--- config.mk ---
export PLATFORM = asap7
export DESIGN_NAME = mem_bus_pattern_driver_flat
export DESIGN_NICKNAME = d
export VERILOG_FILES = /design/src/rtl/mem_bus_pattern_driver_if.sv /design/src/rtl/mem_bus_pattern_driver.sv /design/src/flat_wrapper.sv
export SDC_FILE = /design/constraint.sdc
export NUM_CORES = 1
export LEC_CHECK = 0
export CAP_MARGIN = 20
export CORE_MARGIN = 2.5
export CORE_UTILIZATION = 57
export CORNER = TC
export CTS_CLUSTER_SIZE = 20
export DETAILED_ROUTE_END_ITERATION = 10
export DONT_BUFFER_PORTS = 1
export GPL_TIMING_DRIVEN = 0
export PLACE_DENSITY = 0.75
export SYNTH_ARGS = -nofsm -noshare
export SYNTH_HDL_FRONTEND = slang
export SYNTH_SLANG_ARGS = --single-unit
--- constraint.sdc ---
# times in ps, capacitances in fF
create_clock -name clk -period 275 [get_ports clk]
set_input_delay 41.25 -clock clk [delete_from_list [all_inputs] [get_ports clk]]
set_output_delay 41.25 -clock clk [all_outputs]
set_load 10 [all_outputs]
--- src/rtl/mem_bus_pattern_driver_if.sv ---
// Memory-bus bundle between the pattern driver (master) and a RAM-like target (slave).
// data_in carries the target's registered read data back to the master.
interface mem_bus_pattern_driver_if #(
  parameter int unsigned addr_size = 16,
  parameter int unsigned word_size = 16
);
  logic [addr_size-1:0] addr;
  logic [word_size-1:0] data_out;
  logic [word_size-1:0] data_in;
  logic                 write_en;

  modport master (
    output addr,
    output data_out,
    output write_en,
    input  data_in
  );

  modport slave (
    input  addr,
    input  data_out,
    input  write_en,
    output data_in
  );
endinterface

--- src/rtl/mem_bus_pattern_driver.sv ---
// Writes a packed word pattern into a memory window, reads it back and scores every word.
// Optional macro MEM_DRIVER_STOP_ON_MISMATCH_EN ends the sequence on the first failing compare.
module mem_bus_pattern_driver #(
  parameter int unsigned                     addr_size     = 16,
  parameter int unsigned                     word_size     = 16,
  parameter int unsigned                     array_size    = 2,
  parameter logic [addr_size-1:0]            base_addr     = '0,
  parameter logic [array_size*word_size-1:0] array_content = 32'hFFFFFFFF
) (
  input  logic                     clk,
  input  logic                     reset,
  input  logic                     start,
  mem_bus_pattern_driver_if.master bus,
  output logic                     busy,
  output logic                     done,
  output logic                     readback_ok,
  output logic [addr_size-1:0]     mismatch_count,
  output logic [addr_size-1:0]     first_bad_index
);

  localparam int unsigned idx_w = (array_size > 1) ? $clog2(array_size) : 1;
  localparam logic [idx_w-1:0] last_idx = idx_w'(array_size - 1);

  typedef enum logic [2:0] {
    IDLE,
    WRITE,
    READ,
    DRAIN,
    DONE
  } state_t;

  state_t               state;
  logic [idx_w-1:0]     idx;
  logic [idx_w-1:0]     idx_next;
  logic [addr_size-1:0] addr_q;
  logic [word_size-1:0] wdata_q;
  logic                 we_q;

  // Read-tracking pipeline: stage 0 = read issued, stage 1 = target data arriving next edge.
  logic                 pv0;
  logic                 pv1;
  logic [idx_w-1:0]     pi0;
  logic [idx_w-1:0]     pi1;

  logic                 cmp_bad;
  logic [addr_size-1:0] cnt_next;
  logic [addr_size-1:0] fbi_next;

  function automatic logic [word_size-1:0] word_at(input logic [idx_w-1:0] i);
    return word_size'(array_content >> (int'(i) * word_size));
  endfunction

  function automatic logic [addr_size-1:0] win_addr(input logic [idx_w-1:0] i);
    return base_addr + addr_size'(i);
  endfunction

  assign bus.addr     = addr_q;
  assign bus.data_out = wdata_q;
  assign bus.write_en = we_q;

  assign idx_next = idx + idx_w'(1);

  // Score the read whose data is on data_in this cycle.
  always_comb begin
    cmp_bad  = pv1 && (bus.data_in != word_at(pi1));
    cnt_next = mismatch_count;
    fbi_next = first_bad_index;
    if (cmp_bad) begin
      if (mismatch_count != '1) begin
        cnt_next = mismatch_count + addr_size'(1);
      end
      if (first_bad_index == '1) begin
        fbi_next = addr_size'(pi1);
      end
    end
  end

  always_ff @(posedge clk or negedge reset) begin
    if (!reset) begin
      state           <= IDLE;
      idx             <= '0;
      addr_q          <= '0;
      wdata_q         <= '0;
      we_q            <= 1'b0;
      busy            <= 1'b0;
      done            <= 1'b0;
      readback_ok     <= 1'b0;
      mismatch_count  <= '0;
      first_bad_index <= '1;
      pv0             <= 1'b0;
      pv1             <= 1'b0;
      pi0             <= '0;
      pi1             <= '0;
    end else begin
      pv1             <= pv0;
      pi1             <= pi0;
      pv0             <= 1'b0;
      mismatch_count  <= cnt_next;
      first_bad_index <= fbi_next;

      case (state)
        IDLE, DONE: begin
          if (start) begin
            state           <= WRITE;
            idx             <= '0;
            addr_q          <= base_addr;
            wdata_q         <= word_at('0);
            we_q            <= 1'b1;
            busy            <= 1'b1;
            done            <= 1'b0;
            readback_ok     <= 1'b0;
            mismatch_count  <= '0;
            first_bad_index <= '1;
          end
        end

        WRITE: begin
          if (idx == last_idx) begin
            // Last word written: this edge also issues read 0.
            state   <= READ;
            idx     <= '0;
            addr_q  <= base_addr;
            wdata_q <= '0;
            we_q    <= 1'b0;
            pv0     <= 1'b1;
            pi0     <= '0;
          end else begin
            idx     <= idx_next;
            addr_q  <= win_addr(idx_next);
            wdata_q <= word_at(idx_next);
          end
        end

        READ: begin
          if (idx == last_idx) begin
            state  <= DRAIN;
            addr_q <= '0;
          end else begin
            idx    <= idx_next;
            addr_q <= win_addr(idx_next);
            pv0    <= 1'b1;
            pi0    <= idx_next;
          end
        end

        DRAIN: begin
          // The final compare lands on this edge and is folded into readback_ok.
          if (!pv0) begin
            state       <= DONE;
            done        <= 1'b1;
            busy        <= 1'b0;
            readback_ok <= (cnt_next == '0);
          end
        end

        default: state <= IDLE;
      endcase

`ifdef MEM_DRIVER_STOP_ON_MISMATCH_EN
      if (cmp_bad) begin
        state       <= DONE;
        done        <= 1'b1;
        busy        <= 1'b0;
        readback_ok <= 1'b0;
        idx         <= '0;
        addr_q      <= '0;
        wdata_q     <= '0;
        we_q        <= 1'b0;
        pv0         <= 1'b0;
        pv1         <= 1'b0;
      end
`endif
    end
  end

endmodule

--- src/flat_wrapper.sv ---
// flat-port wrapper written by rule: the top's interface ports become plain ports
module mem_bus_pattern_driver_flat 
#(
  parameter int unsigned                     addr_size     = 16,
  parameter int unsigned                     word_size     = 16,
  parameter int unsigned                     array_size    = 2,
  parameter logic [addr_size-1:0]            base_addr     = '0,
  parameter logic [array_size*word_size-1:0] array_content = 32'hFFFFFFFF
)
  (clk, reset, start, busy, done, readback_ok, mismatch_count, first_bad_index, bus_addr, bus_data_out, bus_write_en, bus_data_in);
  mem_bus_pattern_driver_if #(.addr_size(addr_size), .word_size(word_size)) bus_i ();
  input  logic clk;
  input  logic reset;
  input  logic start;
  output logic busy;
  output logic done;
  output logic readback_ok;
  output logic [addr_size-1:0] mismatch_count;
  output logic [addr_size-1:0] first_bad_index;
  output wire logic [$bits(bus_i.addr)-1:0] bus_addr;
  output wire logic [$bits(bus_i.data_out)-1:0] bus_data_out;
  output wire logic [$bits(bus_i.write_en)-1:0] bus_write_en;
  input wire logic [$bits(bus_i.data_in)-1:0] bus_data_in;
  assign bus_addr = bus_i.addr;
  assign bus_data_out = bus_i.data_out;
  assign bus_write_en = bus_i.write_en;
  assign bus_i.data_in = bus_data_in;
  mem_bus_pattern_driver #(.addr_size(addr_size), .word_size(word_size), .array_size(array_size), .base_addr(base_addr), .array_content(array_content)) u_core (.clk(clk), .reset(reset), .start(start), .bus(bus_i), .busy(busy), .done(done), .readback_ok(readback_ok), .mismatch_count(mismatch_count), .first_bad_index(first_bad_index));
endmodule
After elaboration in Yosys (flattened, before gate mapping)
Cells that the tools add are included.
{ "totals": {"regBits": 76, "inputBits": 19, "output_inout_bits": 68} }
{ "op_classes": {"addsub": 2, "n_eq_ne": 12, "n_shift": 2, "n_mux": 37, "reduce_logical": 17} }
{ "op_table": {"columns": ["cell", "n"], "rows": [
  ["16-bit two-way mux", 11],
  ["16-bit one-hot mux with 2 select lines", 2],
  ["32-bit by 5-bit >> shifter with 16-bit output (first input constant)", 2],
  ["16-bit by 1-bit adder with 16-bit output (second input constant)", 1],
  ["16-bit equality test (second input constant)", 1],
  ["16-bit logical NOT", 1],
  ["16-bit inequality test", 1],
  ["16-bit inequality test (second input constant)", 1],
  ["1-bit two-way mux", 12],
  ["3-bit two-way mux", 4],
  ["1-bit one-hot mux with 2 select lines", 6],
  ["3-bit one-hot mux with 4 select lines", 1],
  ["3-bit AND reduction", 3],
  ["2-bit nonzero test", 4],
  ["3-bit by 2-bit equality test with 1-bit output (second input constant)", 2],
  ["2-bit inequality test (second input constant)", 3],
  ["2-bit AND reduction", 3],
  ["2-bit by 1-bit inequality test with 1-bit output (second input constant)", 2],
  ["4-bit AND reduction", 1],
  ["2-bit OR reduction", 2],
  ["3-bit by 1-bit equality test with 1-bit output (second input constant)", 1],
  ["3-bit equality test (second input constant)", 1],
  ["3-bit logical NOT", 1],
  ["1-bit one-hot mux with 3 select lines", 1],
  ["3 further kinds", 3]
]} }

Logic depth before layout (Yosys ltp)
Gate-level depths: netlist (run 1).
{ "depth": {"ltp_word": 7, "depth_mapped": 8} }

Least setup slack after synthesis (run 1)
No wires, ideal clock.
{ "synth_path": {"path_type": "register to register", "from": "register u_core.mismatch_count[8]", "to": "register u_core.readback_ok", "setup_ps": 19.0, "t_arrival_ps": 299.4, "required_time_ps": 256.0, "slack_ps": -43.4, "path_stages_with_launch": 9, "path_buffers": 1, "cell_sequence": "DFFASRHQNx1 -> OR5x1 -> NOR3x1 -> AO221x1 -> BUFx3 -> OR2x6 -> AO21x1 -> AND5x1 -> AO31x2"} }
{ "synth_between": {"elab_chain_cells": 6, "word_cells_on_any_way": 7} }
{ "synth_lines": {"columns": ["item", "line_no", "text"], "rows": [
  ["start, declared", "mem_bus_pattern_driver.sv:17", "output logic [addr_size-1:0] mismatch_count,"],
  ["start signal, assigned", "mem_bus_pattern_driver.sv:98", "mismatch_count <= cnt_next;"],
  ["16-bit by 1-bit adder with 16-bit output / 16-bit inequality test (equally long branches)", "mem_bus_pattern_driver.sv:70, mem_bus_pattern_driver.sv:69", null],
  ["16-bit two-way mux", "mem_bus_pattern_driver.sv:69", "if (mismatch_count != '1) begin"],
  ["16-bit two-way mux (*)", "mem_bus_pattern_driver.sv:68", "if (cmp_bad) begin"],
  ["16-bit logical NOT (*)", "mem_bus_pattern_driver.sv:152", "readback_ok <= (cnt_next == '0);"],
  ["1-bit two-way mux (*)", "mem_bus_pattern_driver.sv:148", "if (!pv0) begin"],
  ["1-bit one-hot mux with 2 select lines (*)", "mem_bus_pattern_driver.sv:101", "case (state)"],
  ["end signal, assigned", "mem_bus_pattern_driver.sv:152", null],
  ["end, declared", "mem_bus_pattern_driver.sv:16", "output logic readback_ok,"]
]} }
Every way passes the cells marked *; elsewhere a longest branch is shown, timed or not. The select of a mux whose other input is x is not followed.
A chain may end at the register's enable or synchronous reset.

Worst setup path after layout (run 1)
{ "layout_path": {"from": "register u_core.mismatch_count[11]", "to": "register u_core.mismatch_count[3]"} }
{ "layout_between": {"elab_chain_cells": 5} }
{ "layout_lines": {"columns": ["item", "line_no", "text"], "rows": [
  ["16-bit inequality test (*)", "mem_bus_pattern_driver.sv:69", null],
  ["16-bit two-way mux (*)", "mem_bus_pattern_driver.sv:69", null],
  ["16-bit two-way mux (*)", "mem_bus_pattern_driver.sv:68", null],
  ["16-bit two-way mux", "mem_bus_pattern_driver.sv:103", "if (start) begin"],
  ["16-bit two-way mux (*)", "mem_bus_pattern_driver.sv:101", null]
]} }
Every way passes the cells marked *; elsewhere a longest branch is shown, timed or not.

==> impl_metrics.py, run 1 <==
metrics = {
    "yosys": {
        "synth-adder-area-share_pct": 0,
        "synthSimpleGateAreaFrac_pct": 19.8,
        "yosysSeqAreaShare_pct": 47.8,
        "synth_seq_cells": 46,
        "yosysWarnings": 1,
        "netlist_instances": 268,
        "ys_types": 29,
        "synthXorXnorAreaFrac_pct": 1.80,
        "syn_avg_cell_area_um2": 0.136,
        "synth_compound_area_share_pct": 16.6,
        "synthesis.area_um2": 36.5,
        "synth_comb_area_leader": "simple AND/OR/NAND/NOR gates",
    },
    "die": {
        "design.core.area_um2": 60.0,
        "rows": 28,
        "die_w_um": 13.0,
        "initial_utilization_pct": 60.8,
        "die_area_um2": 169,
        "die_h_um": 13.0,
        "ios": 87,
    },
    "timing": {
        "worst_slack_ps": -43.3,
        "period_needed_ps": 318,
        "period_share_pct": 116,
        "tightest_slew_ps": 234,
        "setup_violations": 15,
        "hold_violations": 0,
        "fmax_mhz": 3140,
        "skew_ps": 6.29,
        "grt_setup_unrepaired": "yes",
        "max_slew_margin_pct": 26.9,
        "slew_viol_final": 0,
    },
    "run_status": {
        "status": "complete, but fails checks",
        "failed_checks": "negative setup slack",
    },
    "detailed_routing": {
        "ant_nets": 0,
        "dr.pass1.iters": 2,
        "routed-wl-m3_um": 361,
        "m2_length_um": 276,
        "drt_wl_total_um": 860,
        "drtIter0Drc": 98,
        "avgRoutedWirePerCell_um": 2.02,
        "vias": 2667,
        "routed_via_density": 6.28,
        "remaining_drc_errors": 0,
        "dr_wl_m4_um": 163,
    },
    "power_and_ir_drop": {
        "leakagePower_uw": 0.0367,
        "ir_worst_vdd_v": 0.00564,
        "p_per_area_nw_per_um2": 21200,
        "finalPower_uw": 950,
    },
    "cells_and_area": {
        "drive_above_1_share_pct": 32.5,
        "seq_area_um2": 17.4,
        "nets": 387,
        "final_cell_mix": "47 x BUFx2, 46 x DFFASRHQNx1, 46 x TIEHIx1, 45 x INVx1, 30 x BUFx3",
        "multiInputGateArea_um2": 14.2,
        "reg_top3": "u_core.first_bad_index: 16 flops, u_core.mismatch_count: 16 flops, u_core.state: 3 flops",
        "layout_commonest_cell": "BUFx2",
        "area_growth_pct": 23.1,
        "fin_cells": 425,
        "diodes": 0,
        "nFillCells": 324,
    },
    "clock_network": {
        "clockBufferDepth": 2,
        "cts_tree": "done",
        "cts_made_buffers": 5,
        "cts_sinks": 46,
        "clockRootBuffer": "BUFx2",
        "clk_pin_slew_ps": 44,
        "clock_latency_ps": 57,
        "h-tree-depth": 2,
    },
    "grt": {
        "grt_pass1_vias": 2389,
        "grt_max_degree": 47,
        "grt_first_pass_wirelength_um": 1250,
        "grt_overflow": 0,
        "grt_usage_pct": 5.79,
    },
    "place": {
        "dp_hpwl_um": 631,
        "portBuffers": 0,
        "dp.cells": 383,
        "gp_congestion": 0.545,
    },
    "worst_hold_path": {
        "hp-class": "in -> reg",
    },
    "setup_path": {
        "r2r_slack_ps": -43,
        "cp-start-kind": "register",
        "crit_type": "reg -> reg",
        "worstPathArrival_ps": 359,
        "crit_required_ps": 315,
        "cp_max_fo": 6,
        "cp-end-kind": "register",
    },
    "flow_run": {
        "drv_cap": 0,
    },
}
per-layer routing:
metal  vias up  GRT usage (%)  part of all wire [%]
M5           0           2.48                   6.9
M4          38           5.48                    19
M6           0              0                     0
M1         980              -                     -
M3         198           9.72                    42
M2        1451           11.2                    32
M7           -              0                     0
timing repair:
| action | CTS | global route |
|---|---|---|
| setup buffers | 13 | 19 |
| hold buffers | 2 | 0 |
| setup endpoints to repair | 40 | 41 |
| hold endpoints to repair | 47 | 0 |
| pin swaps | 11 | 8 |
| gates resized for setup | 5 | 5 |
power by group:
group / internal, µW / switching, µW / leakage (µW)
registers: 234 / 32.1 / 0.00793
logic: 183 / 410 / 0.0281
clock network: 25.5 / 65.5 / 0.000588
total: 442 / 508 / 0.0367
metrics by stage:
stage | area [µm²] | utilization, % | hold WS [ps] | setup TNS (ps) | setup slack (ps)
after CTS | 42.8 | 71.3 | 3.52 | -445 | -54.4
after global placement | 40.7 | 67.8 | 20.5 | -454 | -56.8
after global routing | 44.9 | 74.8 | 1.77 | -461 | -51.2
final | 44.9 | 74.8 | 4.53 | -357 | -43.3
after detailed placement | 40.7 | 67.8 | 20.9 | -481 | -57.4
after floorplan | 39.1 | - | 14.6 | -187 | -41.8
cell type report:
type	instances	share of cell area, %
clock inverter	2	0.357
tie	61	5.94
timing repair buffer	34	7.08
buffer	41	6.98
tap	56	3.64
sequential	46	38.8
inverter	46	4.58
multi-input combinational	133	31.6
clock buffer	6	0.974
worst max-delay path: stages (launching register included):
cell	delay, ps
DFFASRHQNx1	80
OR5x1	35
NOR3x1	14
AO221x1	34
BUFx6f	21
OR2x6	28
BUFx12f	18
OR3x1	31
NAND2x1	12
AND3x1	24
synthesized netlist by cell type, drive strengths merged:
master,n,share of area [%]
TIELO,1,0.12
OR3,10,2.4
AND2,4,0.96
OR2,10,2.6
OA211,4,1.3
NOR2,5,1.2
NAND2,14,3.4
DFFASRHQN,46,48
AOI21,5,1.6
XNOR2,4,1.8
OAI21,22,7.0
INV,46,5.5
OA22,2,0.80
BUF,41,8.2
AO21,9,2.2
AO31,1,0.64
OR4,6,1.8
AO221,2,0.80
AND4,6,1.7
NOR3,2,0.88
AND5,3,0.96
AND3,14,3.4
OR5,2,0.64
TIEHI,1,0.12
OA21,8,2.2
final timing paths:
check / start / endpoint / depth (start not counted)
worst max-delay path: u_core.mismatch_count[11]$_DFF_PN0_ / u_core.mismatch_count[3]$_DFF_PN0_ / 9
worst min-delay path: start / u_core.mismatch_count[15]$_DFF_PN0_ / 2
worst max register to register: u_core.mismatch_count[11]$_DFF_PN0_ / u_core.mismatch_count[3]$_DFF_PN0_ / 9
worst min register to register: u_core.pi0$_DFFE_PN0P_ / u_core.pi1$_DFF_PN0_ / 1
max in group asynchronous: reset / u_core.first_bad_index[3]$_DFF_PN1_ / 1
min in group asynchronous: reset / u_core.idx$_DFFE_PN0P_ / 1
logic make-up after synthesis:
family / count (synthesis)
other: 2
DFF: 46
buffers and inverters: 87
AOI/OAI and AO/OA: 53
and+or+nand+nor: 76
xor gates and xnor gates: 4
Note: power is estimated with default switching activity, not from simulation.
==> run 2: changes to the inputs <==
- CORE_MARGIN: 2.5 -> 1
==> run 2 against run 1 <==
Against the previous run: the run still ends with negative setup slack unresolved; final cell count rose by 2.1%; global-route usage rose by 3.4 points; cell area rose by 2.1%; sequential share of layout area fell by 0.79 points; worst hold slack improved by 0.85 ps.
==> impl_metrics.py, run 2 (same netlist as run 1, synthesis figures left out) <==
metrics = {
    "die": {
        "ios": 87,
        "initial_utilization_pct": 58.7,
        "die_w_um": 10.0,
        "design.core.area_um2": 62.2,
        "die_h_um": 10.0,
        "die_area_um2": 100,
        "rows": 29,
    },
    "clock_network": {
        "clockRootBuffer": "BUFx2",
        "clk_pin_slew_ps": 45,
        "cts_made_buffers": 5,
        "clockBufferDepth": 2,
        "cts_tree": "done",
        "h-tree-depth": 2,
        "cts_sinks": 46,
        "clock_latency_ps": 58,
    },
    "timing": {
        "grt_setup_unrepaired": "yes",
        "slew_viol_final": 0,
        "period_needed_ps": 318,
        "tightest_slew_ps": 230,
        "fmax_mhz": 3150,
        "worst_slack_ps": -42.7,
        "period_share_pct": 116,
        "hold_violations": 0,
        "max_slew_margin_pct": 28.1,
        "skew_ps": 6.24,
        "setup_violations": 14,
    },
    "detailed_routing": {
        "avgRoutedWirePerCell_um": 1.70,
        "dr.pass1.iters": 4,
        "ant_nets": 0,
        "drtIter0Drc": 88,
        "routed_via_density": 6.21,
        "remaining_drc_errors": 0,
        "drt_wl_total_um": 737,
        "vias": 2697,
    },
    "cells_and_area": {
        "nFillCells": 324,
        "drive_above_1_share_pct": 34.0,
        "diodes": 0,
        "final_cell_mix": "47 x BUFx2, 46 x DFFASRHQNx1, 46 x TIEHIx1, 45 x INVx1, 33 x BUFx3",
        "seq_area_um2": 17.4,
        "multiInputGateArea_um2": 14.3,
        "nets": 394,
        "fin_area_um2": 45.8,
        "area_growth_pct": 25.7,
        "reg_top3": "u_core.first_bad_index: 16 flops, u_core.mismatch_count: 16 flops, u_core.state: 3 flops",
        "layout_commonest_cell": "BUFx2",
    },
    "power_and_ir_drop": {
        "intPower_uw": 461,
        "p_sw_uw": 508,
        "leakagePower_uw": 0.0384,
        "pwr-share-seq_pct": 27.4,
        "ir_worst_vdd_v": 0.00538,
        "sw_frac_of_total_pct": 52.4,
        "pwr-share-comb_pct": 61.6,
        "p_per_area_nw_per_um2": 21100,
        "clkPwrFrac_pct": 11.0,
    },
    "worst_hold_path": {
        "hp-class": "in -> reg",
        "hold_start": "start",
    },
    "setup_path": {
        "cp-start-kind": "register",
        "cpPeakStageDelay_ps": 71,
        "crit_family": "simple AND/OR/NAND/NOR gates",
        "crit_type": "reg -> reg",
        "worstReg2RegStart": "u_core.mismatch_count[3]$_DFF_PN0_",
        "crit_chain": "OR4x2 -> BUFx3 -> OR2x2 -> OR4x2 -> OR2x2 -> OAI21x1 -> OA211x2",
        "critPathLaunch": "u_core.mismatch_count[3]$_DFF_PN0_",
        "cp_slowest_cell": "DFFASRHQNx1",
        "crit_buf_inv": 1,
        "cp_max_fo": 4,
        "cp-end-kind": "register",
        "crit_required_ps": 318,
        "worstPathArrival_ps": 361,
    },
    "place": {
        "portBuffers": 0,
        "gp_congestion": 0.548,
        "dp_hpwl_um": 513,
        "dpl_cell_area_um2": 40.8,
        "dp_slack_ps": -59.6,
    },
    "grt": {
        "grt_pass1_vias": 2521,
        "grt_overflow": 0,
        "grt_max_degree": 47,
        "grt_usage_pct": 9.21,
        "grt_first_pass_wirelength_um": 1180,
    },
    "run_status": {
        "failed_checks": "negative setup slack",
        "status": "complete, but fails checks",
    },
    "flow_run": {
        "drv_cap": 0,
    },
}
==> run 2: changes by cell type in the layout (fill, tap and decap cells not counted), sizes merged <==
cell / delta
BUF: +7
==> run 2: final timing paths <==
kind | cells past startpoint | endpoint | slack (ps)
min in group asynchronous | 1 | u_core.mismatch_count[10]$_DFF_PN0_ | 16
max reg2reg | 7 | u_core.mismatch_count[11]$_DFF_PN0_ | -43
max in group asynchronous | 1 | u_core.first_bad_index[13]$_DFF_PN1_ | 155
min reg2reg | 1 | u_core.pi1$_DFF_PN0_ | 49
max | 7 | u_core.mismatch_count[11]$_DFF_PN0_ | -43
min | 3 | u_core.state[0]$_DFFE_PN0P_ | 5
==> run 2: power groups by stage <==
stage	clock, µW	sequential (µW)	combinational, µW
2_1_floorplan	0	272	510
3_3_place_gp	0	277	537
3_5_place_dp	0	278	539
4_1_cts	108	265	580
5_1_grt	113	269	616
6_report	106	266	596
==> run 2: final cells by class <==
cell class              count  share of cell area [%]
flip-flops and latches     46                    38.0
clock buffers               6                    1.24
tie cells                  61                    5.82
plain buffers              41                    6.84
clock inverters             2                   0.413
repair buffers             41                    8.37
inverters                  46                    4.48
multi-input cells         133                    31.1
well taps                  58                    3.69
==> run 2: repair_timing <==
| action | in CTS | in global routing |
|---|---|---|
| pin swaps | 11 | 7 |
| setup buffers | 24 | 14 |
| hold endpoints to repair | 47 | 1 |
| gates resized for setup | 7 | 7 |
| setup endpoints to repair | 40 | 40 |
| hold buffers | 2 | 1 |
==> run 2: worst register-to-register path, stage by stage (launching register included) <==
cell	delay, ps
DFFASRHQNx1	71
OR4x2	53
BUFx3	27
OR2x2	28
OR4x2	51
OR2x2	33
OAI21x1	13
OA211x2	27
==> run 2: stage by stage <==
step	setup TNS [ps]	std cells	hold WS, ps	total power (µW)	util [%]
after floorplan	-187	327	14.6	782	-
after global placement	-507	385	20.1	813	65.6
after detailed placement	-520	385	20.2	818	65.6
after CTS	-257	419	2.20	952	71.0
after global routing	-412	434	3.26	998	73.8
final	-315	434	5.37	968	73.8
==> run 2: routing by layer <==
metal  part of all wire [%]  up-vias  routed length, µm  global-route usage (%)
M7                        0        -                  0                       0
M6                        0        0                  0                       0
M5                      5.3        0                 39                    3.43
M4                       15       52                111                    4.40
M3                       47      249                350                    17.6
M2                       32     1402                234                    19.8
M1                        -      994                  -                       -
==> run 3: changes to the inputs <==
- PLACE_DENSITY: 0.75 -> 0.78
- SETUP_SLACK_MARGIN: unset -> 5.0
==> run 3 against run 2 <==
Against the previous run: the run still ends with negative setup slack unresolved; maximum frequency up 3.1%; count of clock-buffer cells in the layout rose by 2; non-clock buffer count shrank 7; critical endpoint is now u_core.readback_ok$_DFFE_PN0P_; largest power group unchanged.
==> impl_metrics.py, run 3 (same netlist as run 1, synthesis figures left out) <==
metrics = {
    "run_status": {
        "status": "complete, but fails checks",
        "failed_checks": "negative setup slack",
    },
    "setup_path": {
        "crit_type": "reg -> reg",
        "r2r_slack_ps": -33,
        "timing.rr.end": "u_core.readback_ok$_DFFE_PN0P_",
        "cp_slowest_cell": "DFFASRHQNx1",
        "cp-start-kind": "register",
        "crit_required_ps": 316,
        "worstPathArrival_ps": 350,
        "crit_chain": "OR4x2 -> NOR3x1 -> AO221x1 -> BUFx6f -> OR2x6 -> AND4x1 -> OA21x2 -> AO31x2",
        "cp-end-kind": "register",
        "cp_max_fo": 5,
        "critPathLaunch": "u_core.mismatch_count[0]$_DFF_PN0_",
        "worstReg2RegStart": "u_core.mismatch_count[0]$_DFF_PN0_",
        "cpPeakStageDelay_ps": 71,
        "reg2reg_depth": 8,
        "endpoint": "u_core.readback_ok$_DFFE_PN0P_",
    },
    "cells_and_area": {
        "drive_above_1_share_pct": 32.8,
        "final_cell_mix": "47 x BUFx2, 46 x DFFASRHQNx1, 46 x TIEHIx1, 45 x INVx1, 30 x BUFx3",
        "reg_top3": "u_core.first_bad_index: 16 flops, u_core.mismatch_count: 16 flops, u_core.state: 3 flops",
        "nFillCells": 338,
        "nets": 387,
        "diodes": 0,
        "area_growth_pct": 23.7,
        "layout_commonest_cell": "BUFx2",
    },
    "timing": {
        "fmax_mhz": 3240,
        "period_needed_ps": 308,
        "setup_violations": 16,
        "period_share_pct": 112,
        "grt_setup_unrepaired": "yes",
        "hold_violations": 0,
        "slew_viol_final": 0,
        "tightest_slew_ps": 227,
        "worst_slack_ps": -33.3,
        "max_slew_margin_pct": 29.1,
        "skew_ps": 5.74,
        "fin_setup_tns_ps": -295,
    },
    "detailed_routing": {
        "vias": 2696,
        "ant_nets": 0,
        "remaining_drc_errors": 0,
        "drt_wl_total_um": 727,
        "routed_via_density": 6.31,
        "drtIter0Drc": 96,
        "dr.pass1.iters": 2,
        "avgRoutedWirePerCell_um": 1.70,
    },
    "grt": {
        "grt_pass1_vias": 2503,
        "grt_overflow": 0,
        "grt_max_degree": 47,
        "grt_usage_pct": 9.03,
        "grt_first_pass_wirelength_um": 1170,
    },
    "die": {
        "die_w_um": 10.0,
        "die_h_um": 10.0,
        "ios": 87,
        "die_area_um2": 100,
        "design.core.area_um2": 62.2,
        "initial_utilization_pct": 58.7,
        "rows": 29,
    },
    "clock_network": {
        "clockBufferDepth": 2,
        "cts_made_buffers": 5,
        "clockRootBuffer": "BUFx2",
        "cts_sinks": 46,
        "clk_pin_slew_ps": 41,
        "clock_latency_ps": 56,
        "h-tree-depth": 2,
        "cts_tree": "done",
    },
    "power_and_ir_drop": {
        "pwr-share-comb_pct": 60.8,
        "p_per_area_nw_per_um2": 21300,
        "intPower_uw": 465,
        "sw_frac_of_total_pct": 51.7,
        "p_sw_uw": 498,
        "clkPwrFrac_pct": 11.6,
        "ir_worst_vdd_v": 0.00642,
        "leakagePower_uw": 0.0368,
        "pwr-share-seq_pct": 27.6,
    },
    "place": {
        "dp_hpwl_um": 524,
        "portBuffers": 0,
        "dp_slack_ps": -57.6,
        "gp_congestion": 0.592,
    },
    "flow_run": {
        "drv_cap": 0,
    },
    "worst_hold_path": {
        "hp-class": "in -> reg",
    },
}
## run 3: changes by cell type in the layout (fill, tap and decap cells not counted), sizes merged
cell / change
BUF: -5
INV: -2
## run 3: cell type report
type | instances | area (µm²) | area share [%]
flip-flops and latches | 46 | 17.4 | 38.6
multi-input cells | 133 | 14.3 | 31.6
plain buffers | 41 | 3.13 | 6.95
repair buffers | 34 | 3.06 | 6.79
tie cells | 61 | 2.67 | 5.91
inverters | 46 | 2.06 | 4.56
well taps | 58 | 1.69 | 3.75
clock buffers | 8 | 0.816 | 1.81
## run 3: worst min path at each step
stage                     startpoint                                    to  slack, ps  cells past startpoint
final                          start   u_core.mismatch_count[15]$_DFF_PN0_          4                      2
after global routing           start   u_core.mismatch_count[15]$_DFF_PN0_          2                      2
after CTS                      start   u_core.mismatch_count[15]$_DFF_PN0_          4                      2
after detailed placement       reset  u_core.first_bad_index[15]$_DFF_PN1_         21                      0
after global placement         reset  u_core.first_bad_index[15]$_DFF_PN1_         21                      0
after floorplan                reset   u_core.first_bad_index[0]$_DFF_PN1_         15                      0
## run 3: metal layers
layer / wire length, µm / global-route usage (%)
M2: 233 / 19.7
M3: 338 / 17.5
M4: 107 / 3.74
M5: 48 / 3.34
M6: 0 / 0
M7: 0 / 0
## run 3: what timing repair did
action,in CTS,in global routing
gates resized for setup,6,4
endpoints found under the hold margin,47,0
setup endpoints to repair,42,41
setup buffers,25,7
hold buffers,2,0
pin swaps,12,7
## run 3: worst max-delay path: cells and delay by family, from the launching register on
family          cells  cell delay (ps)
compound gates      3               74
buf+inv             1               21
flops               1               71
simple gates        4              128
## run 3: power by group through the flow
stage / sequential, µW / clock [µW] / combinational [µW]
final: 266 / 111 / 586
after detailed placement: 278 / 0 / 540
after CTS: 264 / 112 / 576
after floorplan: 272 / 0 / 511
after global routing: 269 / 117 / 604
after global placement: 277 / 0 / 536
## run 3: stage by stage
| stage | util (%) | hold WS [ps] | power (µW) | area [µm²] | std cells |
|---|---|---|---|---|---|
| floorplan | - | 14.6 | 783 | 39.1 | 327 |
| global placement | 65.6 | 21.0 | 813 | 40.8 | 385 |
| detailed placement | 65.6 | 21.1 | 818 | 40.8 | 385 |
| CTS | 71.2 | 4.19 | 952 | 44.3 | 420 |
| global route | 72.6 | 1.50 | 989 | 45.1 | 427 |
| finish | 72.6 | 3.65 | 962 | 45.1 | 427 |
